`src/rtl/load_store_queue_pkg.sv`:
```
// load_store_queue_pkg: shared widths, access-size codes, FSM states and lane helpers for the load/store queue.
package load_store_queue_pkg;
  localparam int XLEN = 32;
  localparam logic [2:0] LSQ_B  = 3'b000;
  localparam logic [2:0] LSQ_H  = 3'b001;
  localparam logic [2:0] LSQ_W  = 3'b010;
  localparam logic [2:0] LSQ_BU = 3'b100;
  localparam logic [2:0] LSQ_HU = 3'b101;
  typedef enum logic [1:0] {ST_IDLE, ST_REQ, ST_WAIT} lsq_state_e;
  typedef struct packed {
    logic            is_load;
    logic [2:0]      funct3;
    logic [4:0]      regd;
    logic [XLEN-1:0] addr;
    logic [XLEN-1:0] data;
  } lsq_entry_t;
  function automatic logic [3:0] store_be(input logic [2:0] f3, input logic [1:0] ofs);
    return f3[1] ? 4'b1111 : (f3[0] ? 4'b0011 : 4'b0001) << ofs;
  endfunction
  function automatic logic [XLEN-1:0] store_wdata(input logic [2:0] f3, input logic [XLEN-1:0] d);
    return f3[1] ? d : f3[0] ? {2{d[15:0]}} : {4{d[7:0]}};
  endfunction
  // funct3[2] selects zero-extension by masking the sign bit
  function automatic logic [XLEN-1:0] load_extend(input logic [2:0] f3, input logic [1:0] ofs,
                                                  input logic [XLEN-1:0] rdata);
    logic [XLEN-1:0] sh;
    sh = rdata >> {ofs, 3'b000};
    return f3[1] ? sh : f3[0] ? {{16{sh[15] & ~f3[2]}}, sh[15:0]} : {{24{sh[7] & ~f3[2]}}, sh[7:0]};
  endfunction
endpackage

```
`src/rtl/load_store_queue_if.sv`:
```
// load_store_queue_if: data-memory request/response bus between the queue (master) and memory (slave).
interface load_store_queue_if;
  import load_store_queue_pkg::*;
  logic            req;
  logic            ready;
  logic            wr;
  logic [XLEN-1:0] addr;
  logic [3:0]      be;
  logic [XLEN-1:0] wdata;
  logic            rvalid;
  logic            rerr;
  logic [XLEN-1:0] rdata;
  modport master (output req, wr, addr, be, wdata, input ready, rvalid, rerr, rdata);
  modport slave  (input req, wr, addr, be, wdata, output ready, rvalid, rerr, rdata);
endinterface

```
`src/rtl/load_store_queue_fifo.sv`:
```
// lsq_fifo: DEPTH-entry in-order buffer of load/store entries with registered occupancy count.
module lsq_fifo
  import load_store_queue_pkg::*;
#(
  parameter int DEPTH = 4
) (
  input  logic       clk_i,
  input  logic       resetb_i,
  input  logic       push,
  input  logic       pop,
  input  lsq_entry_t din,
  output lsq_entry_t head,
  output logic       full,
  output logic       empty
);
  localparam int AW = $clog2(DEPTH);
  lsq_entry_t mem [DEPTH];
  logic [AW-1:0] wr_ptr, rd_ptr;
  logic [AW:0]   count;
  always_ff @(posedge clk_i)
    if (push) mem[wr_ptr] <= din;
  // pointers wrap naturally because DEPTH is a power of two
  always_ff @(posedge clk_i or negedge resetb_i)
    if (!resetb_i) begin
      wr_ptr <= '0;
      rd_ptr <= '0;
      count  <= '0;
    end else begin
      wr_ptr <= wr_ptr + AW'(push);
      rd_ptr <= rd_ptr + AW'(pop);
      count  <= count + (AW+1)'(push) - (AW+1)'(pop);
    end
  assign head  = mem[rd_ptr];
  assign full  = count == (AW+1)'(DEPTH);
  assign empty = count == '0;
endmodule

```
`src/rtl/load_store_queue.sv`:
```
// load_store_queue: in-order load/store queue issuing one memory transaction at a time with load write-back.
module load_store_queue
  import load_store_queue_pkg::*;
#(
  parameter int DEPTH = 4
) (
  input  logic                clk_i,
  input  logic                clk_en_i,
  input  logic                resetb_i,
  input  logic                exs_lq_wr_i,
  input  logic                exs_sq_wr_i,
  input  logic [2:0]          exs_funct3_i,
  input  logic [4:0]          exs_regd_addr_i,
  input  logic [XLEN-1:0]     exs_regs2_data_i,
  input  logic [XLEN-1:0]     exs_addr_i,
  output logic                exs_full_o,
  load_store_queue_if.master  dmem,
  output logic                regd_wr_o,
  output logic [4:0]          regd_addr_o,
  output logic [XLEN-1:0]     regd_data_o,
  output logic                hvec_laf_o,
  output logic                hvec_saf_o,
  output logic [XLEN-1:0]     hvec_fault_addr_o
);
  lsq_state_e state, next_state;
  lsq_entry_t head;
  logic       empty, push, resp;
  assign push = clk_en_i & (exs_lq_wr_i | exs_sq_wr_i) & ~exs_full_o;
  assign resp = clk_en_i & (state == ST_WAIT) & dmem.rvalid;
  lsq_fifo #(.DEPTH(DEPTH)) u_fifo (
    .clk_i    (clk_i),
    .resetb_i (resetb_i),
    .push     (push),
    .pop      (resp),
    .din      ('{is_load: exs_lq_wr_i, funct3: exs_funct3_i, regd: exs_regd_addr_i,
                 addr: exs_addr_i, data: exs_regs2_data_i}),
    .head     (head),
    .full     (exs_full_o),
    .empty    (empty)
  );
  always_ff @(posedge clk_i or negedge resetb_i)
    if (!resetb_i) state <= ST_IDLE;
    else if (clk_en_i) state <= next_state;
  always_comb begin
    next_state = state == ST_IDLE ? (empty ? ST_IDLE : ST_REQ) :
                 state == ST_REQ  ? (dmem.ready ? ST_WAIT : ST_REQ) :
                 state == ST_WAIT ? (dmem.rvalid ? ST_IDLE : ST_WAIT) : ST_IDLE;
  end
  assign dmem.req          = clk_en_i & (state == ST_REQ);
  assign dmem.wr           = ~head.is_load;
  assign dmem.addr         = {head.addr[XLEN-1:2], 2'b00};
  assign dmem.be           = store_be(head.funct3, head.addr[1:0]);
  assign dmem.wdata        = store_wdata(head.funct3, head.data);
  assign regd_wr_o         = resp & ~dmem.rerr & head.is_load;
  assign regd_addr_o       = head.regd;
  assign regd_data_o       = load_extend(head.funct3, head.addr[1:0], dmem.rdata);
  assign hvec_laf_o        = resp & dmem.rerr & head.is_load;
  assign hvec_saf_o        = resp & dmem.rerr & ~head.is_load;
  assign hvec_fault_addr_o = head.addr;
endmodule

```
`src/flat_wrapper.sv`:
```
// flat-port wrapper written by rule: the top's interface ports become plain ports
module load_store_queue_flat import load_store_queue_pkg::*;
#(
  parameter int DEPTH = 4
)
  (clk_i, clk_en_i, resetb_i, exs_lq_wr_i, exs_sq_wr_i, exs_funct3_i, exs_regd_addr_i, exs_regs2_data_i, exs_addr_i, exs_full_o, regd_wr_o, regd_addr_o, regd_data_o, hvec_laf_o, hvec_saf_o, hvec_fault_addr_o, dmem_req, dmem_wr, dmem_addr, dmem_be, dmem_wdata, dmem_ready, dmem_rvalid, dmem_rerr, dmem_rdata);
  load_store_queue_if dmem_i ();
  input  logic clk_i;
  input  logic clk_en_i;
  input  logic resetb_i;
  input  logic exs_lq_wr_i;
  input  logic exs_sq_wr_i;
  input  logic [2:0] exs_funct3_i;
  input  logic [4:0] exs_regd_addr_i;
  input  logic [XLEN-1:0] exs_regs2_data_i;
  input  logic [XLEN-1:0] exs_addr_i;
  output logic exs_full_o;
  output logic regd_wr_o;
  output logic [4:0] regd_addr_o;
  output logic [XLEN-1:0] regd_data_o;
  output logic hvec_laf_o;
  output logic hvec_saf_o;
  output logic [XLEN-1:0] hvec_fault_addr_o;
  output wire logic [$bits(dmem_i.req)-1:0] dmem_req;
  output wire logic [$bits(dmem_i.wr)-1:0] dmem_wr;
  output wire logic [$bits(dmem_i.addr)-1:0] dmem_addr;
  output wire logic [$bits(dmem_i.be)-1:0] dmem_be;
  output wire logic [$bits(dmem_i.wdata)-1:0] dmem_wdata;
  input wire logic [$bits(dmem_i.ready)-1:0] dmem_ready;
  input wire logic [$bits(dmem_i.rvalid)-1:0] dmem_rvalid;
  input wire logic [$bits(dmem_i.rerr)-1:0] dmem_rerr;
  input wire logic [$bits(dmem_i.rdata)-1:0] dmem_rdata;
  assign dmem_req = dmem_i.req;
  assign dmem_wr = dmem_i.wr;
  assign dmem_addr = dmem_i.addr;
  assign dmem_be = dmem_i.be;
  assign dmem_wdata = dmem_i.wdata;
  assign dmem_i.ready = dmem_ready;
  assign dmem_i.rvalid = dmem_rvalid;
  assign dmem_i.rerr = dmem_rerr;
  assign dmem_i.rdata = dmem_rdata;
  load_store_queue #(.DEPTH(DEPTH)) u_core (.clk_i(clk_i), .clk_en_i(clk_en_i), .resetb_i(resetb_i), .exs_lq_wr_i(exs_lq_wr_i), .exs_sq_wr_i(exs_sq_wr_i), .exs_funct3_i(exs_funct3_i), .exs_regd_addr_i(exs_regd_addr_i), .exs_regs2_data_i(exs_regs2_data_i), .exs_addr_i(exs_addr_i), .exs_full_o(exs_full_o), .dmem(dmem_i), .regd_wr_o(regd_wr_o), .regd_addr_o(regd_addr_o), .regd_data_o(regd_data_o), .hvec_laf_o(hvec_laf_o), .hvec_saf_o(hvec_saf_o), .hvec_fault_addr_o(hvec_fault_addr_o));
endmodule
```
`config.mk`:
```
export PLATFORM = ihp-sg13g2
export DESIGN_NAME = load_store_queue_flat
export DESIGN_NICKNAME = d
export VERILOG_FILES = /design/src/rtl/load_store_queue_pkg.sv /design/src/rtl/load_store_queue_if.sv /design/src/rtl/load_store_queue_fifo.sv /design/src/rtl/load_store_queue.sv /design/src/flat_wrapper.sv
export SDC_FILE = /design/constraint.sdc
export NUM_CORES = 1
export LEC_CHECK = 0
export BUFFER_PORTS_ARGS = -buffer_cell sg13g2_buf_2
export CORE_ASPECT_RATIO = 0.9
export CORE_MARGIN = 20
export CORE_UTILIZATION = 35
export CTS_BUF_LIST = sg13g2_buf_4
export CTS_CLUSTER_DIAMETER = 80
export DETAILED_ROUTE_END_ITERATION = 10
export PLACE_DENSITY_LB_ADDON = 0.08
export SETUP_SLACK_MARGIN = 0.5
export SLEW_MARGIN = 40
export SYNTH_ARGS = -nofsm -noshare
export SYNTH_HDL_FRONTEND = slang
export SYNTH_HIERARCHICAL = 1
export SYNTH_SLANG_ARGS = --single-unit
```
`constraint.sdc`:
```
create_clock -name clk_i -period 2.6 [get_ports clk_i]
set_input_delay 0.26 -clock clk_i [delete_from_list [all_inputs] [get_ports clk_i]]
set_output_delay 0.26 -clock clk_i [all_outputs]
set_load 0.005 [all_outputs]
```
# After elaboration in Yosys (flattened, before gate mapping)
# Memory sizes are Yosys's and may differ from the RTL's.
# Index checks and enable logic that the tools add are counted.
[op_classes]
n_reduce_logical = 2
bitwise = 17
n_shift = 2
n_mux = 14
addsub = 4
eq_ne = 3
[ops]
columns = ["cell", "n"]
rows = [
  ["$mux 32", 4],
  ["$shr 32x5->32", 1],
  ["$and 1x1->1", 12],
  ["$mux 2", 6],
  ["$add 2x1->2", 2],
  ["$mux 4", 1],
  ["$not 1->1", 4],
  ["$shl 4x2->4", 1],
  ["$add 3x1->3", 1],
  ["$eq 3x3->1 const B", 1],
  ["$logic_not 3->1", 1],
  ["$mux 1", 3],
  ["$sub 3x1->3", 1],
  ["$eq 2x1->1 const B", 1],
  ["$eq 2x2->1 const B", 1],
  ["$logic_not 2->1", 1],
  ["$or 1x1->1", 1],
]
[word_totals]
input_bits = 112
mem_count = 1
mem_bits_rw = 292
output_inout_bits = 143
ff_bits = 9
elab_cells = 47
[mem_list]
columns = ["memory", "depth", "width", "read_ports", "rd_ports_with_merged_regs", "write_ports", "line_no", "source"]
rows = [
  ["u_core.u_fifo.mem", 4, 73, 1, 0, 1, "load_store_queue_fifo.sv:17", "lsq_entry_t mem [DEPTH];"],
]

# Depth between registers and ports, before layout
# Gate-level depths: netlist of run 1.
[logic_depth]
word_depth = 5
depth_mapped = 10
mapped_depth_nobuf = 6

# Hierarchy
# Netlist of run 1, hierarchy kept.
[modules_own_cells]
columns = ["module", "cells_per_inst", "n_inst", "area_per_inst_um2"]
rows = [
  ["lsq_fifo", 740, 1, 24523.4],
  ["load_store_queue", 240, 1, 2436.7],
]

# Least setup slack after synthesis of run 1
# No wires, ideal clock.
[synth_path]
path_kind = "flip-flop to output port"
from = "reg u_core.u_fifo.rd_ptr[0]"
to = "out regd_data_o[24]"
slack_ps = 950
t_required_ps = 2340
arrival_ps = 1390
path_stages_with_launch = 10
cell_sequence = "dfrbpq_1 > buf_2 > buf_8 > buf_8 > mux4_1 > buf_16 > mux2_2 > nand3_1 > nand3_1 > a21o_1"
[synth_via]
elab_chain_cells = 5
elab_cells_between_ends = 7
cone_classes = "shift (1); mux (2); bitwise (3); memory (1)"
[synth_rtl]
columns = ["element", "line_no", "source"]
rows = [
  ["start: declaration", "load_store_queue_fifo.sv:18", "logic [AW-1:0] wr_ptr, rd_ptr;"],
  ["start signal: assignment", "load_store_queue_fifo.sv:30", "rd_ptr <= rd_ptr + AW'(pop);"],
  ["$mem_v2 4x73 (*)", "-", ""],
  ["via hvec_fault_addr_o[1]", "flat_wrapper.sv:23", "output logic [XLEN-1:0] hvec_fault_addr_o;"],
  ["$shr 32x5->32 (*)", "load_store_queue_pkg.sv:27", "sh = rdata >> {ofs, 3'b000};"],
  ["$and 1x1->1", "load_store_queue_pkg.sv:28", "return f3[1] ? sh : f3[0] ? {{16{sh[15] & ~f3[2]}}, sh[15:0]} : {{24{sh[7] & ~f3[2]}}, sh[7:0]};"],
  ["$mux 32", "load_store_queue_pkg.sv:28", ""],
  ["$mux 32 (*)", "load_store_queue_pkg.sv:28", ""],
  ["end: declaration", "flat_wrapper.sv:20", "output logic [XLEN-1:0] regd_data_o;"],
]
# Mark *: on every way through the listed nets, which the timed path passes. The rest lies on a longest branch.

==> results by group, run 1 <==
Worst setup path
  • CP max FO: 8
  • Cells on worst reg2reg path: 8
  • Start point of the critical path: u_core/u_fifo/rd_ptr[0]
  • CP Data Required Time: 2.34 ns
  • CP Capture Type: primary output
  • Reg2Reg Launch Point: u_core/u_fifo/count[0]
  • CP Launch Type: register
  • Critical Path End: regd_data_o[19]
  • Worst Setup Path Type: reg2out
  • Internal reg-to-reg setup slack: 0.79 ns
  • Worst EP arrival: 1.80 ns
  • Reg2reg end: u_core/u_fifo/mem[1][36]

CTS
  • Root Driver: buf_4
  • Clock Pin Slew Worst Setup and Hold Paths: 0.06 ns
  • Clk Latency, worst-skew pair: 0.41 ns
  • CTS sink count: 301
  • CTS tree: done
  • Num CTS Buffers: 49
  • CTS H-tree lvls: 3
  • CTS max path bufs: 3

Global route
  • Global route total overflow: 0
  • Largest net degree at the start of global routing: 9
  • Vias in the first global route: 10,119
  • Initial antenna violation count: 0
  • Total Routing Usage GR: 6.91%
  • First-pass GRT wire length: 79,400 um

Detailed routing
  • Drt pass-1 iters: 4
  • Routed vias: 9,023
  • Post-route ant nets: 0
  • Vias per cell: 5.54
  • 1st-iter DRT viols: 230
  • Avg WL per Cell: 33.5 um
  • Drt total wl: 54,700 um
  • Drt drc: 0

Logic synthesis
  • Synth Register Bits: 301
  • Compound-Gate Fraction of Synth Area: 2.83%
  • Register area share after synthesis: 54.7%
  • Top cells by area, synth: dfrbpq_1 (55%), mux2_1 (21%), mux4_1 (10%), buf_16 (3.9%), buf_8 (1.4%)
  • Multiplexer share of the synthesized area: 31.8%
  • XOR/XNOR share of the synthesized area: 0.485%
  • Cells after Synth: 980
  • Top-area cell type share of the netlist area: 54.7%
  • Synth cell types: 35
  • Mean Syn Cell Area: 27.5 sq um
  • Largest area contributor in the netlist: dfrbpq_1
  • Prevailing post-synth register cell: dfrbpq_1
  • Yosys warns: 5
  • Main combinational cell family by area after synthesis: multiplexers
  • Synthesized area: 27,000 sq um
  • Simple-gate area share of the yosys netlist: 2.88%

Worst hold path
  • HP Class: in2reg

Layout
  • Fin area: 31,800 sq um
  • Antenna fix cells: 0
  • Util after Layout: 42.4%
  • Share of layout cells above drive strength 1: 22.3%
  • Nets: 1,740
  • Area Growth Syn to Fin: 18.1%
  • FILL cells: 4,441

Power and ir drop
  • Maximum vdd drop: 7.90 mV
  • Static Leakage: 2900 nW
  • Pwr dens: 663 nW/um^2

STA
  • Final slew viol count: 0
  • Setup Skew: 0.0178 ns
  • Fmax: 486 MHz
  • Max-fanout violation count: 0
  • Final Hold Fails: 0
  • Unrepaired setup endpoints after global routing: yes
  • Period minus WS final: 2.06 ns
  • Worst slew margin: 83.2%
  • Total negative slack for setup checks: 0 ns
  • Final setup violation count: 0
  • Slew @ Worst Pin: 0.420 ns
  • Part of the cycle the worst path needs: 79.2%

Run status
  • Status: completed

Placed design
  • Post-DP HPWL: 42,400 um
  • Post-DP Area: 30,200 sq um
  • Port Buffers: 252
  • Gpl congestion: 0.567

Floorplan
  • N_taps: 0
  • Core Rows: 68
  • Die Y: 303 um
  • Placeable Area: 75,100 sq um
  • I/O pin cnt: 255
  • Initial Util: 35.9%
  • Die ar.: 101,000 sq um
  • Die Wd: 333 um

Job
  • Maxcap violations: 0
[stage by stage]
| step | power (mW) | setup slack, ns | hold slack [ns] | instances |
|---|---|---|---|---|
| after floorplan | 16.0 | 0.950 | 0.269 | 1272 |
| after global placement | 19.1 | 0.521 | 0.285 | 1527 |
| after detailed placement | 19.1 | 0.514 | 0.287 | 1527 |
| after CTS | 21.1 | 0.474 | 0.0157 | 1594 |
| after global routing | 22.4 | 0.360 | -0.000426 | 1630 |
| final | 21.1 | 0.542 | 0.0686 | 1630 |
[sequential cells by signal, indices dropped and copies added (netlist names)]
register and cells:
u_core/u_fifo/rd_ptr 2, u_core/state 2, u_core/u_fifo/wr_ptr 2, u_core/u_fifo/mem 292, u_core/u_fifo/count 3
[report_power, final]
group	total, mW	internal, mW	switching, mW
Clock	1.81	0.717	1.09
Sequential	10.2	9.42	0.790
Combinational	9.08	5.28	3.79
[critical path: stages (launching register included)]
cell      delay [ns]
dfrbpq_2        0.21
buf_4           0.12
mux4_1          0.30
buf_1           0.10
nor2_1          0.10
nand4_1         0.17
and3_2          0.16
buf_8           0.09
o21ai_1         0.05
buf_2           0.11
[how the worst min path moves through the flow]
stage | startpoint | endpoint | slack, ns | cells past startpoint
floorplan | u_core/u_fifo/count[2] | u_core/u_fifo/count[2] | 0.27 | 1
global placement | u_core/u_fifo/count[2] | u_core/u_fifo/count[2] | 0.28 | 1
detailed placement | u_core/u_fifo/count[2] | u_core/u_fifo/count[2] | 0.29 | 1
CTS | exs_addr_i[31] | u_core/u_fifo/mem[2][63] | 0.02 | 2
global route | exs_regd_addr_i[3] | u_core/u_fifo/mem[0][67] | -0.0004 | 2
finish | exs_regd_addr_i[3] | u_core/u_fifo/mem[0][67] | 0.07 | 2
[synthesized netlist by cell type (3+ instances only)]
master / instances
buf_16: 23
buf_2: 12
and2_1: 11
a21o_1: 9
nand2b_1: 8
nand2_1: 21
nor2b_1: 20
a22oi_1: 3
mux4_1: 73
o21ai_1: 30
nor2_1: 10
buf_4: 3
buf_8: 16
a21oi_1: 38
dfrbpq_1: 301
and3_1: 3
inv_1: 6
xor2_1: 4
mux2_1: 318
nor3_1: 3
xnor2_1: 5
nand3_1: 4
buf_1: 47
[final cells by class]
cell class | count | area (sq um) | area share [%]
timing repair buffer | 406 | 3890 | 12.2
sequential | 301 | 14700 | 46.3
tie | 294 | 2130 | 6.70
clock inverter | 4 | 50.8 | 0.160
clock buffer | 49 | 711 | 2.23
inverter | 7 | 49.0 | 0.154
multi-input combinational | 569 | 10300 | 32.2
[cells in the final DEF, fill, tap and decap left out, types with 5 or more instances in the layout]
cell           count
a21o_1             9
a21oi_1           38
and2_1            10
buf_1             86
buf_2            279
buf_4             57
buf_8             11
dfrbpq_1         299
dlygate4sd3_1     22
inv_1              5
inv_4              5
mux2_1           318
mux4_1            73
nand2_1           20
nand2b_1           8
nor2_1             9
nor2b_1           20
o21ai_1           30
tiehi            292
xnor2_1            5
[layer usage]
metal | GRT usage [%] | part of all wire, % | vias to the layer above | wire length [um]
Metal3 | 12.2 | 48 | 27 | 26300
Metal1 | - | - | 4894 | -
Metal4 | 0 | 0.25 | 0 | 135
Metal5 | 0 | 0 | - | 0
Metal2 | 15.8 | 52 | 4102 | 28200
[timing repair]
| item | 4_1_cts | 5_1_grt |
|---|---|---|
| hold buffers | 1 | 21 |
| setup buffers | 13 | 15 |
| endpoints found under the setup margin | 106 | 128 |
| hold endpoints to repair | 1 | 37 |
| resized for setup | 31 | 28 |
| cloned | 0 | 0 |
| pin swaps | 0 | 3 |
[cells by family after synthesis]
| logic type | Yosys count |
|---|---|
| muxes | 392 |
| DFF | 301 |
| buffers and inverters | 108 |
| and+or+nand+nor | 88 |
| AOI/OAI and AO/OA | 80 |
| xor gates and xnor gates | 9 |
| other | 2 |
No activity file was read; power rests on OpenSTA's default activity.
==> run 2: changes to the inputs <==
==> constraint.sdc (replaced) <==
create_clock -name clk_i -period 2.13 [get_ports clk_i]
set_input_delay 0.213 -clock clk_i [delete_from_list [all_inputs] [get_ports clk_i]]
set_output_delay 0.213 -clock clk_i [all_outputs]
set_load 0.005 [all_outputs]
==> run 2 against run 1 <==
  * Clock skew is 0.0048 ns lower
  * Sequential power is 23% higher
  * Sequential share of layout area is 2.9 points lower
  * First-iteration DRC count is 26% higher
  * Cell area is 6.6% higher
  * Global-route usage is 0.29 points higher
  * Non-clock buffer count is 94 higher
  * Sequential cell count stayed put
  * Via count is 5.1% higher
  * Power is 30% higher
  * Worst hold slack better by 0.0093 ns
  * Setup slack worse by 0.41 ns
  * Critical path type unchanged
  * Critical endpoint is now regd_data_o[24]
==> results by group, run 2 (synthesis gave the netlist of run 1 again) <==
Run status
  • Status: completed

STA
  • Worst slew margin: 86.5% (+3.2 points)
  • Unrepaired setup endpoints after global routing: yes
  • Fmax: 499 MHz
  • Setup Skew: 0.0130 ns (-0.00482 ns)
  • Period minus WS final: 2.00 ns
  • Max-fanout violation count: 0 (unchanged)
  • Slew @ Worst Pin: 0.339 ns (-0.0807 ns)
  • Final setup violation count: 0 (unchanged)
  • Part of the cycle the worst path needs: 94.0%
  • Final setup margin: 0.128 ns (-0.414 ns)
  • Final slew viol count: 0 (unchanged)
  • Total negative slack for setup checks: 0 ns (unchanged)
  • Final Hold Fails: 0 (unchanged)

Worst setup path
  • CP Data Required Time: 1.92 ns (-0.42 ns)
  • Worst Setup Path Type: reg2out
  • Reg2Reg Launch Point: u_core/u_fifo/count[0]
  • CP max FO: 7 (-1)
  • Cells on worst reg2reg path: 8 (unchanged)
  • Worst EP arrival: 1.79 ns (about the same)
  • Internal reg-to-reg setup slack: 0.58 ns (-0.21 ns)
  • CP Launch Type: register
  • Start point of the critical path: u_core/u_fifo/rd_ptr[0]
  • Reg2reg end: u_core/u_fifo/mem[2][26]
  • CP Capture Type: primary output

Layout
  • Biggest register: u_core/u_fifo/mem
  • Max reg flops: 292 (unchanged)
  • Antenna fix cells: 0 (unchanged)
  • FILL cells: 4,320 (-2.7%)
  • Share of layout cells above drive strength 1: 25.8% (+3.5 points)
  • FF/Latch Area: 14,800 sq um (about the same)
  • Area Growth Syn to Fin: 25.9%
  • Most frequent cells in the layout: mux2_1 (317), dfrbpq_1 (297), tiehi (292)
  • Nets: 1,833 (+5.3%)
  • Top Registers: u_core/u_fifo/mem: 292 flops, u_core/u_fifo/count: 3 flops
  • Final Non-Filler Cells: 1,725 (+5.8%)
  • Commonest non-fill, non-tap cell in the layout: mux2_1
  • Multi-input logic area: 10,300 sq um (+0.80%)

Power and ir drop
  • Gate power share: 46.4% (+3.4 points)
  • Total power: 27.4 mW (+30%)
  • Clock Power Share: 8.0% (-0.6 points)
  • P_sw: 7.39 mW (+30%)
  • Sequential power share: 45.6% (-2.8 points)
  • Pwr dens: 806 nW/um^2 (+22%)
  • Static Leakage: 2820 nW (-2.8%)
  • Maximum vdd drop: 13.3 mV (+68%)
  • Internal: 20.0 mW (+30%)
  • Switching part of the total: 27.0% (+0.12 points)

CTS
  • Clock Pin Slew Worst Setup and Hold Paths: 0.05 ns (about the same)
  • Num CTS Buffers: 48 (-2.0%)
  • Clk Latency, worst-skew pair: 0.41 ns (about the same)
  • CTS max path bufs: 3 (unchanged)
  • CTS H-tree lvls: 3 (unchanged)
  • CTS tree: done
  • CTS sink count: 301 (unchanged)
  • Root Driver: buf_4

Floorplan
  • N_taps: 0 (unchanged)
  • Placeable Area: 75,100 sq um (unchanged)
  • Core Rows: 68 (unchanged)
  • Die Wd: 333 um (unchanged)
  • Die ar.: 101,000 sq um (unchanged)
  • Die Y: 303 um (unchanged)
  • Initial Util: 35.9% (unchanged)
  • I/O pin cnt: 255 (unchanged)

Placed design
  • Gpl congestion: 0.568 (+0.11%)
  • Dpl cells: 1,533 (+0.39%)
  • Dpl ws: 0.275 ns (-0.239 ns)
  • Post-DP HPWL: 43,000 um (+1.4%)
  • Port Buffers: 252 (unchanged)

Worst hold path
  • WHS Endpoint: u_core/state[1]
  • Min-delay src: dmem_rvalid
  • Hold depth: 4 (+2)
  • HP Class: in2reg

Detailed routing
  • Drt drc: 0 (unchanged)
  • Vias per cell: 5.50 (-0.71%)
  • Drt total wl: 56,700 um (+3.7%)
  • Post-route ant nets: 0 (unchanged)
  • Routed vias: 9,481 (+5.1%)
  • Wire length on Metal4: 228 um (+69%)
  • Drt pass-1 iters: 4 (unchanged)
  • Avg WL per Cell: 32.9 um (-2.0%)
  • Metal2 wire length: 29,200 um (+3.6%)
  • 1st-iter DRT viols: 289 (+26%)
  • Metal3 wire length: 27,200 um (+3.5%)

Job
  • Maxcap violations: 0 (unchanged)

Global route
  • Vias in the first global route: 10,646 (+5.2%)
  • Total Routing Usage GR: 7.20% (+0.29 points)
  • Initial antenna violation count: 0 (unchanged)
  • Global route total overflow: 0 (unchanged)
  • Largest net degree at the start of global routing: 9 (unchanged)
  • First-pass GRT wire length: 83,200 um (+4.8%)
[run 2: changes by cell type in the layout (fill, tap and decap cells not counted), sizes merged]
cell	change
buf	+41
dlygate4sd3	+53
inv	+1
[run 2: worst max-delay path by stage]
stage	to	slack, ns	cells after the start
5_1_grt	regd_data_o[29]	-0.03	10
2_1_floorplan	regd_data_o[24]	0.53	9
3_5_place_dp	dmem_wdata[27]	0.28	7
3_3_place_gp	dmem_wdata[27]	0.29	7
4_1_cts	regd_data_o[24]	0.08	10
6_report	regd_data_o[24]	0.13	10
[run 2: power groups by stage]
stage | clock, mW | combinational (mW) | sequential [mW]
finish | 2.19 | 12.7 | 12.5
global route | 2.47 | 13.7 | 12.7
CTS | 2.27 | 12.3 | 12.5
detailed placement | 0 | 10.8 | 12.6
global placement | 0 | 10.8 | 12.6
floorplan | 0 | 7.31 | 12.2
[run 2: final cells by class]
cell class / count / share of cell area (%)
clock buffer: 49 / 2.09
clock inverter: 5 / 0.112
inverter: 7 / 0.150
multi-input combinational: 569 / 30.5
sequential: 301 / 43.5
tie: 294 / 6.28
timing repair buffer: 500 / 17.4
[run 2: layer usage]
metal | track usage (%) | part of all wire (%)
Metal4 | 0 | 0.40
Metal2 | 16.6 | 52
Metal3 | 12.6 | 48
Metal5 | 0 | 0
[run 2: worst max-delay path, cell delays in order (launching register included)]
cell and delay (ns):
dfrbpq_2 0.25, buf_8 0.11, mux4_1 0.23, buf_8 0.10, mux2_1 0.16, nand3_1 0.11
buf_1 0.10, nand3_1 0.04, buf_4 0.12, a21o_1 0.09, buf_2 0.08
[run 2: metrics by stage]
step | utilization (%) | cell area, sq um | hold WS [ns]
after floorplan | - | 29100 | 0.269
after global placement | 40.4 | 30400 | 0.285
after detailed placement | 40.4 | 30400 | 0.293
after CTS | 44.3 | 33300 | 0.00130
after global routing | 45.2 | 34000 | 0.0129
final | 45.2 | 34000 | 0.0779
[run 2: timing repair]
| action | CTS | global route |
|---|---|---|
| hold endpoints to repair | 221 | 46 |
| hold buffers | 62 | 13 |
| gates resized for setup | 123 | 56 |
| setup buffers | 50 | 13 |
| pin swaps | 4 | 11 |
| endpoints found under the setup margin | 397 | 318 |
==> run 3: changes to the inputs <==
--- a/config.mk
+++ b/config.mk
@@ -13,7 +13,7 @@
 export CTS_CLUSTER_DIAMETER = 80
 export DETAILED_ROUTE_END_ITERATION = 10
 export PLACE_DENSITY_LB_ADDON = 0.08
-export SETUP_SLACK_MARGIN = 0.5
+export SETUP_SLACK_MARGIN = 0.2
 export SLEW_MARGIN = 40
 export SYNTH_ARGS = -nofsm -noshare
 export SYNTH_HDL_FRONTEND = slang
==> run 3 against run 2 <==
  * Combinational power shrank 6%
  * Wire length shrank 0.72%
  * Via count shrank 1.1%
  * Largest cell class unchanged
  * Critical path type unchanged
  * Power shrank 2.8%
  * Critical path depth is the same
  * Count of clock-buffer cells in the layout is the same
  * Cell count shrank 1.2%
  * First-iteration DRC count grew 1.0%
  * Clock skew grew 0.0025 ns
==> results by group, run 3 (synthesis gave the netlist of run 1 again) <==
STA
  • Part of the cycle the worst path needs: 94.0% (about the same)
  • Fin Hold WS: 0.0528 ns (-0.0251 ns)
  • Final slew viol count: 0 (unchanged)
  • Max-fanout violation count: 0 (unchanged)
  • Unrepaired setup endpoints after global routing: yes
  • Setup Skew: 0.0155 ns (+0.00250 ns)
  • Period minus WS final: 2.00 ns (+0.000478 ns)
  • Final setup violation count: 0 (unchanged)
  • Final Hold Fails: 0 (unchanged)
  • Fmax: 499 MHz (about the same)
  • Total negative slack for setup checks: 0 ns (unchanged)
  • Slew @ Worst Pin: 0.343 ns (+0.00348 ns)
  • Worst slew margin: 86.3% (-0.14 points)

Global route
  • Largest net degree at the start of global routing: 9 (unchanged)
  • First-pass GRT wire length: 82,500 um (-0.83%)
  • Total Routing Usage GR: 7.14% (-0.056 points)
  • Initial antenna violation count: 0 (unchanged)
  • Vias in the first global route: 10,524 (-1.1%)
  • Global route total overflow: 0 (unchanged)

CTS
  • CTS H-tree lvls: 3 (unchanged)
  • Root Driver: buf_4
  • CTS tree: done
  • Clk Latency, worst-skew pair: 0.41 ns (about the same)
  • Num CTS Buffers: 48 (unchanged)
  • Clock Pin Slew Worst Setup and Hold Paths: 0.06 ns (about the same)
  • CTS max path bufs: 3 (unchanged)
  • CTS sink count: 301 (unchanged)

Detailed routing
  • Drt drc: 0 (unchanged)
  • 1st-iter DRT viols: 292 (+1.0%)
  • Avg WL per Cell: 33.0 um (+0.45%)
  • Drt total wl: 56,300 um (-0.72%)
  • Vias per cell: 5.50 (about the same)
  • Drt pass-1 iters: 4 (unchanged)
  • Routed vias: 9,375 (-1.1%)
  • Post-route ant nets: 0 (unchanged)

Worst setup path
  • Worst EP arrival: 1.79 ns (about the same)
  • Crit-path slowest cell: dfrbpq_2
  • Cells on worst reg2reg path: 8 (unchanged)
  • Max incr delay on CP: 0.25 ns (about the same)
  • Reg2Reg Launch Point: u_core/u_fifo/count[0]
  • CP Launch Type: register
  • CP max FO: 7 (unchanged)
  • Worst Setup Path Type: reg2out
  • Worst path cell trace: buf_8 > mux4_1 > buf_8 > mux2_1 > nand3_1 > buf_1 > nand3_1 > buf_4 > a21o_1 > buf_2
  • Reg2reg end: u_core/u_fifo/mem[3][19]
  • CP Data Required Time: 1.92 ns (about the same)
  • Largest delay share family, worst path: buffers and inverters
  • Internal reg-to-reg setup slack: 0.49 ns (-0.09 ns)
  • Worst path bufs/invs: 5 (unchanged)
  • CP Capture Type: primary output

Power and ir drop
  • Gate power share: 44.9% (-1.5 points)
  • Switching part of the total: 27.3% (+0.24 points)
  • Static Leakage: 2840 nW (+0.84%)
  • Internal: 19.4 mW (-3.1%)
  • Clock Power Share: 8.2% (+0.2 points)
  • Pwr dens: 801 nW/um^2 (-0.67%)
  • Sequential power share: 46.9% (+1.3 points)
  • P_sw: 7.25 mW (-1.9%)
  • Maximum vdd drop: 12.8 mV (-3.7%)

Layout
  • Share of layout cells above drive strength 1: 24.1% (-1.7 points)
  • Antenna fix cells: 0 (unchanged)
  • Biggest register: u_core/u_fifo/mem
  • Nets: 1,813 (-1.1%)
  • Max reg flops: 292 (unchanged)
  • Area Growth Syn to Fin: 23.3%
  • Top Registers: u_core/u_fifo/mem: 292 flops, u_core/u_fifo/count: 3 flops
  • Most frequent cells in the layout: mux2_1 (317), dfrbpq_1 (299), tiehi (292)
  • Commonest non-fill, non-tap cell in the layout: mux2_1
  • Util after Layout: 44.2% (-0.96 points)

Placed design
  • Gpl congestion: 0.568 (unchanged)
  • Post-DP HPWL: 43,000 um (unchanged)
  • Port Buffers: 252 (unchanged)

Floorplan
  • I/O pin cnt: 255 (unchanged)
  • Placeable Area: 75,100 sq um (unchanged)
  • Initial Util: 35.9% (unchanged)
  • Die Wd: 333 um (unchanged)
  • Die Y: 303 um (unchanged)
  • Die ar.: 101,000 sq um (unchanged)
  • N_taps: 0 (unchanged)
  • Core Rows: 68 (unchanged)

Worst hold path
  • WHS Endpoint: u_core/u_fifo/mem[3][5]
  • HP Class: in2reg
  • Min-delay src: exs_regs2_data_i[5]
  • Hold depth: 2 (-2)

Job
  • Maxcap violations: 0 (unchanged)

Run status
  • Status: completed
-- run 3: what timing repair did --
| item | in CTS | in global routing |
|---|---|---|
| hold buffers | 62 | 12 |
| pin swaps | 0 | 8 |
| setup buffers | 24 | 20 |
| endpoints found under the hold margin | 221 | 45 |
| gates resized for setup | 58 | 45 |
| endpoints found under the setup margin | 123 | 140 |
-- run 3: worst max-delay path by stage --
| stage | startpoint | endpoint | slack [ns] | cells after the start |
|---|---|---|---|---|
| finish | u_core/u_fifo/rd_ptr[0] | regd_data_o[24] | 0.13 | 10 |
| global route | u_core/u_fifo/rd_ptr[0] | regd_data_o[29] | -0.06 | 10 |
| CTS | u_core/u_fifo/rd_ptr[0] | regd_data_o[24] | 0.07 | 10 |
| detailed placement | u_core/u_fifo/rd_ptr[1] | dmem_wdata[27] | 0.28 | 7 |
| global placement | u_core/u_fifo/rd_ptr[1] | dmem_wdata[27] | 0.29 | 7 |
| floorplan | u_core/u_fifo/rd_ptr[0] | regd_data_o[24] | 0.53 | 9 |
-- run 3: area by class of cell --
type,count,area [sq um]
Clock inverter,5,38.1
Tie cell,294,2130
Fill cell,4369,41900
Sequential cell,301,14700
Clock buffer,49,711
Multi-Input combinational cell,569,10300
Timing Repair Buffer,480,5210
Inverter,7,56.2
-- run 3: power by group through the flow --
stage,registers [mW],clock network (mW),logic (mW)
floorplan,12.2,0,7.31
detailed placement,12.6,0,10.8
finish,12.5,2.19,11.9
global placement,12.6,0,10.8
CTS,12.5,2.27,11.6
global route,12.7,2.47,12.9
-- run 3: per-layer routing --
metal   track usage, %  wire [um]  share of wire [%]  up-vias
Metal1               -          -                  -     5031
Metal2            16.4      28900                 51     4293
Metal3            12.5      27100                 48       47
Metal4               0        191               0.34        4
Metal5               0         19              0.034        -
-- run 3: worst reg2reg max path, stage by stage, from the launching register on --
cell and delay (ns):
dfrbpq_1 0.24, nor2_1 0.07, and2_1 0.10, nor3_2 0.17, buf_1 0.14, nand3_1 0.10
buf_1 0.21, buf_1 0.28, mux2_1 0.19
-- run 3: per-stage QoR --
step | cell area [sq um] | cells | worst slack [ns] | power [mW]
finish | 33200 | 1705 | 0.127 | 26.6
global route | 33200 | 1705 | -0.0625 | 28.1
CTS | 32600 | 1673 | 0.0739 | 26.3
detailed placement | 30400 | 1533 | 0.275 | 23.4
global placement | 30400 | 1533 | 0.294 | 23.4
floorplan | 29100 | 1272 | 0.527 | 19.5
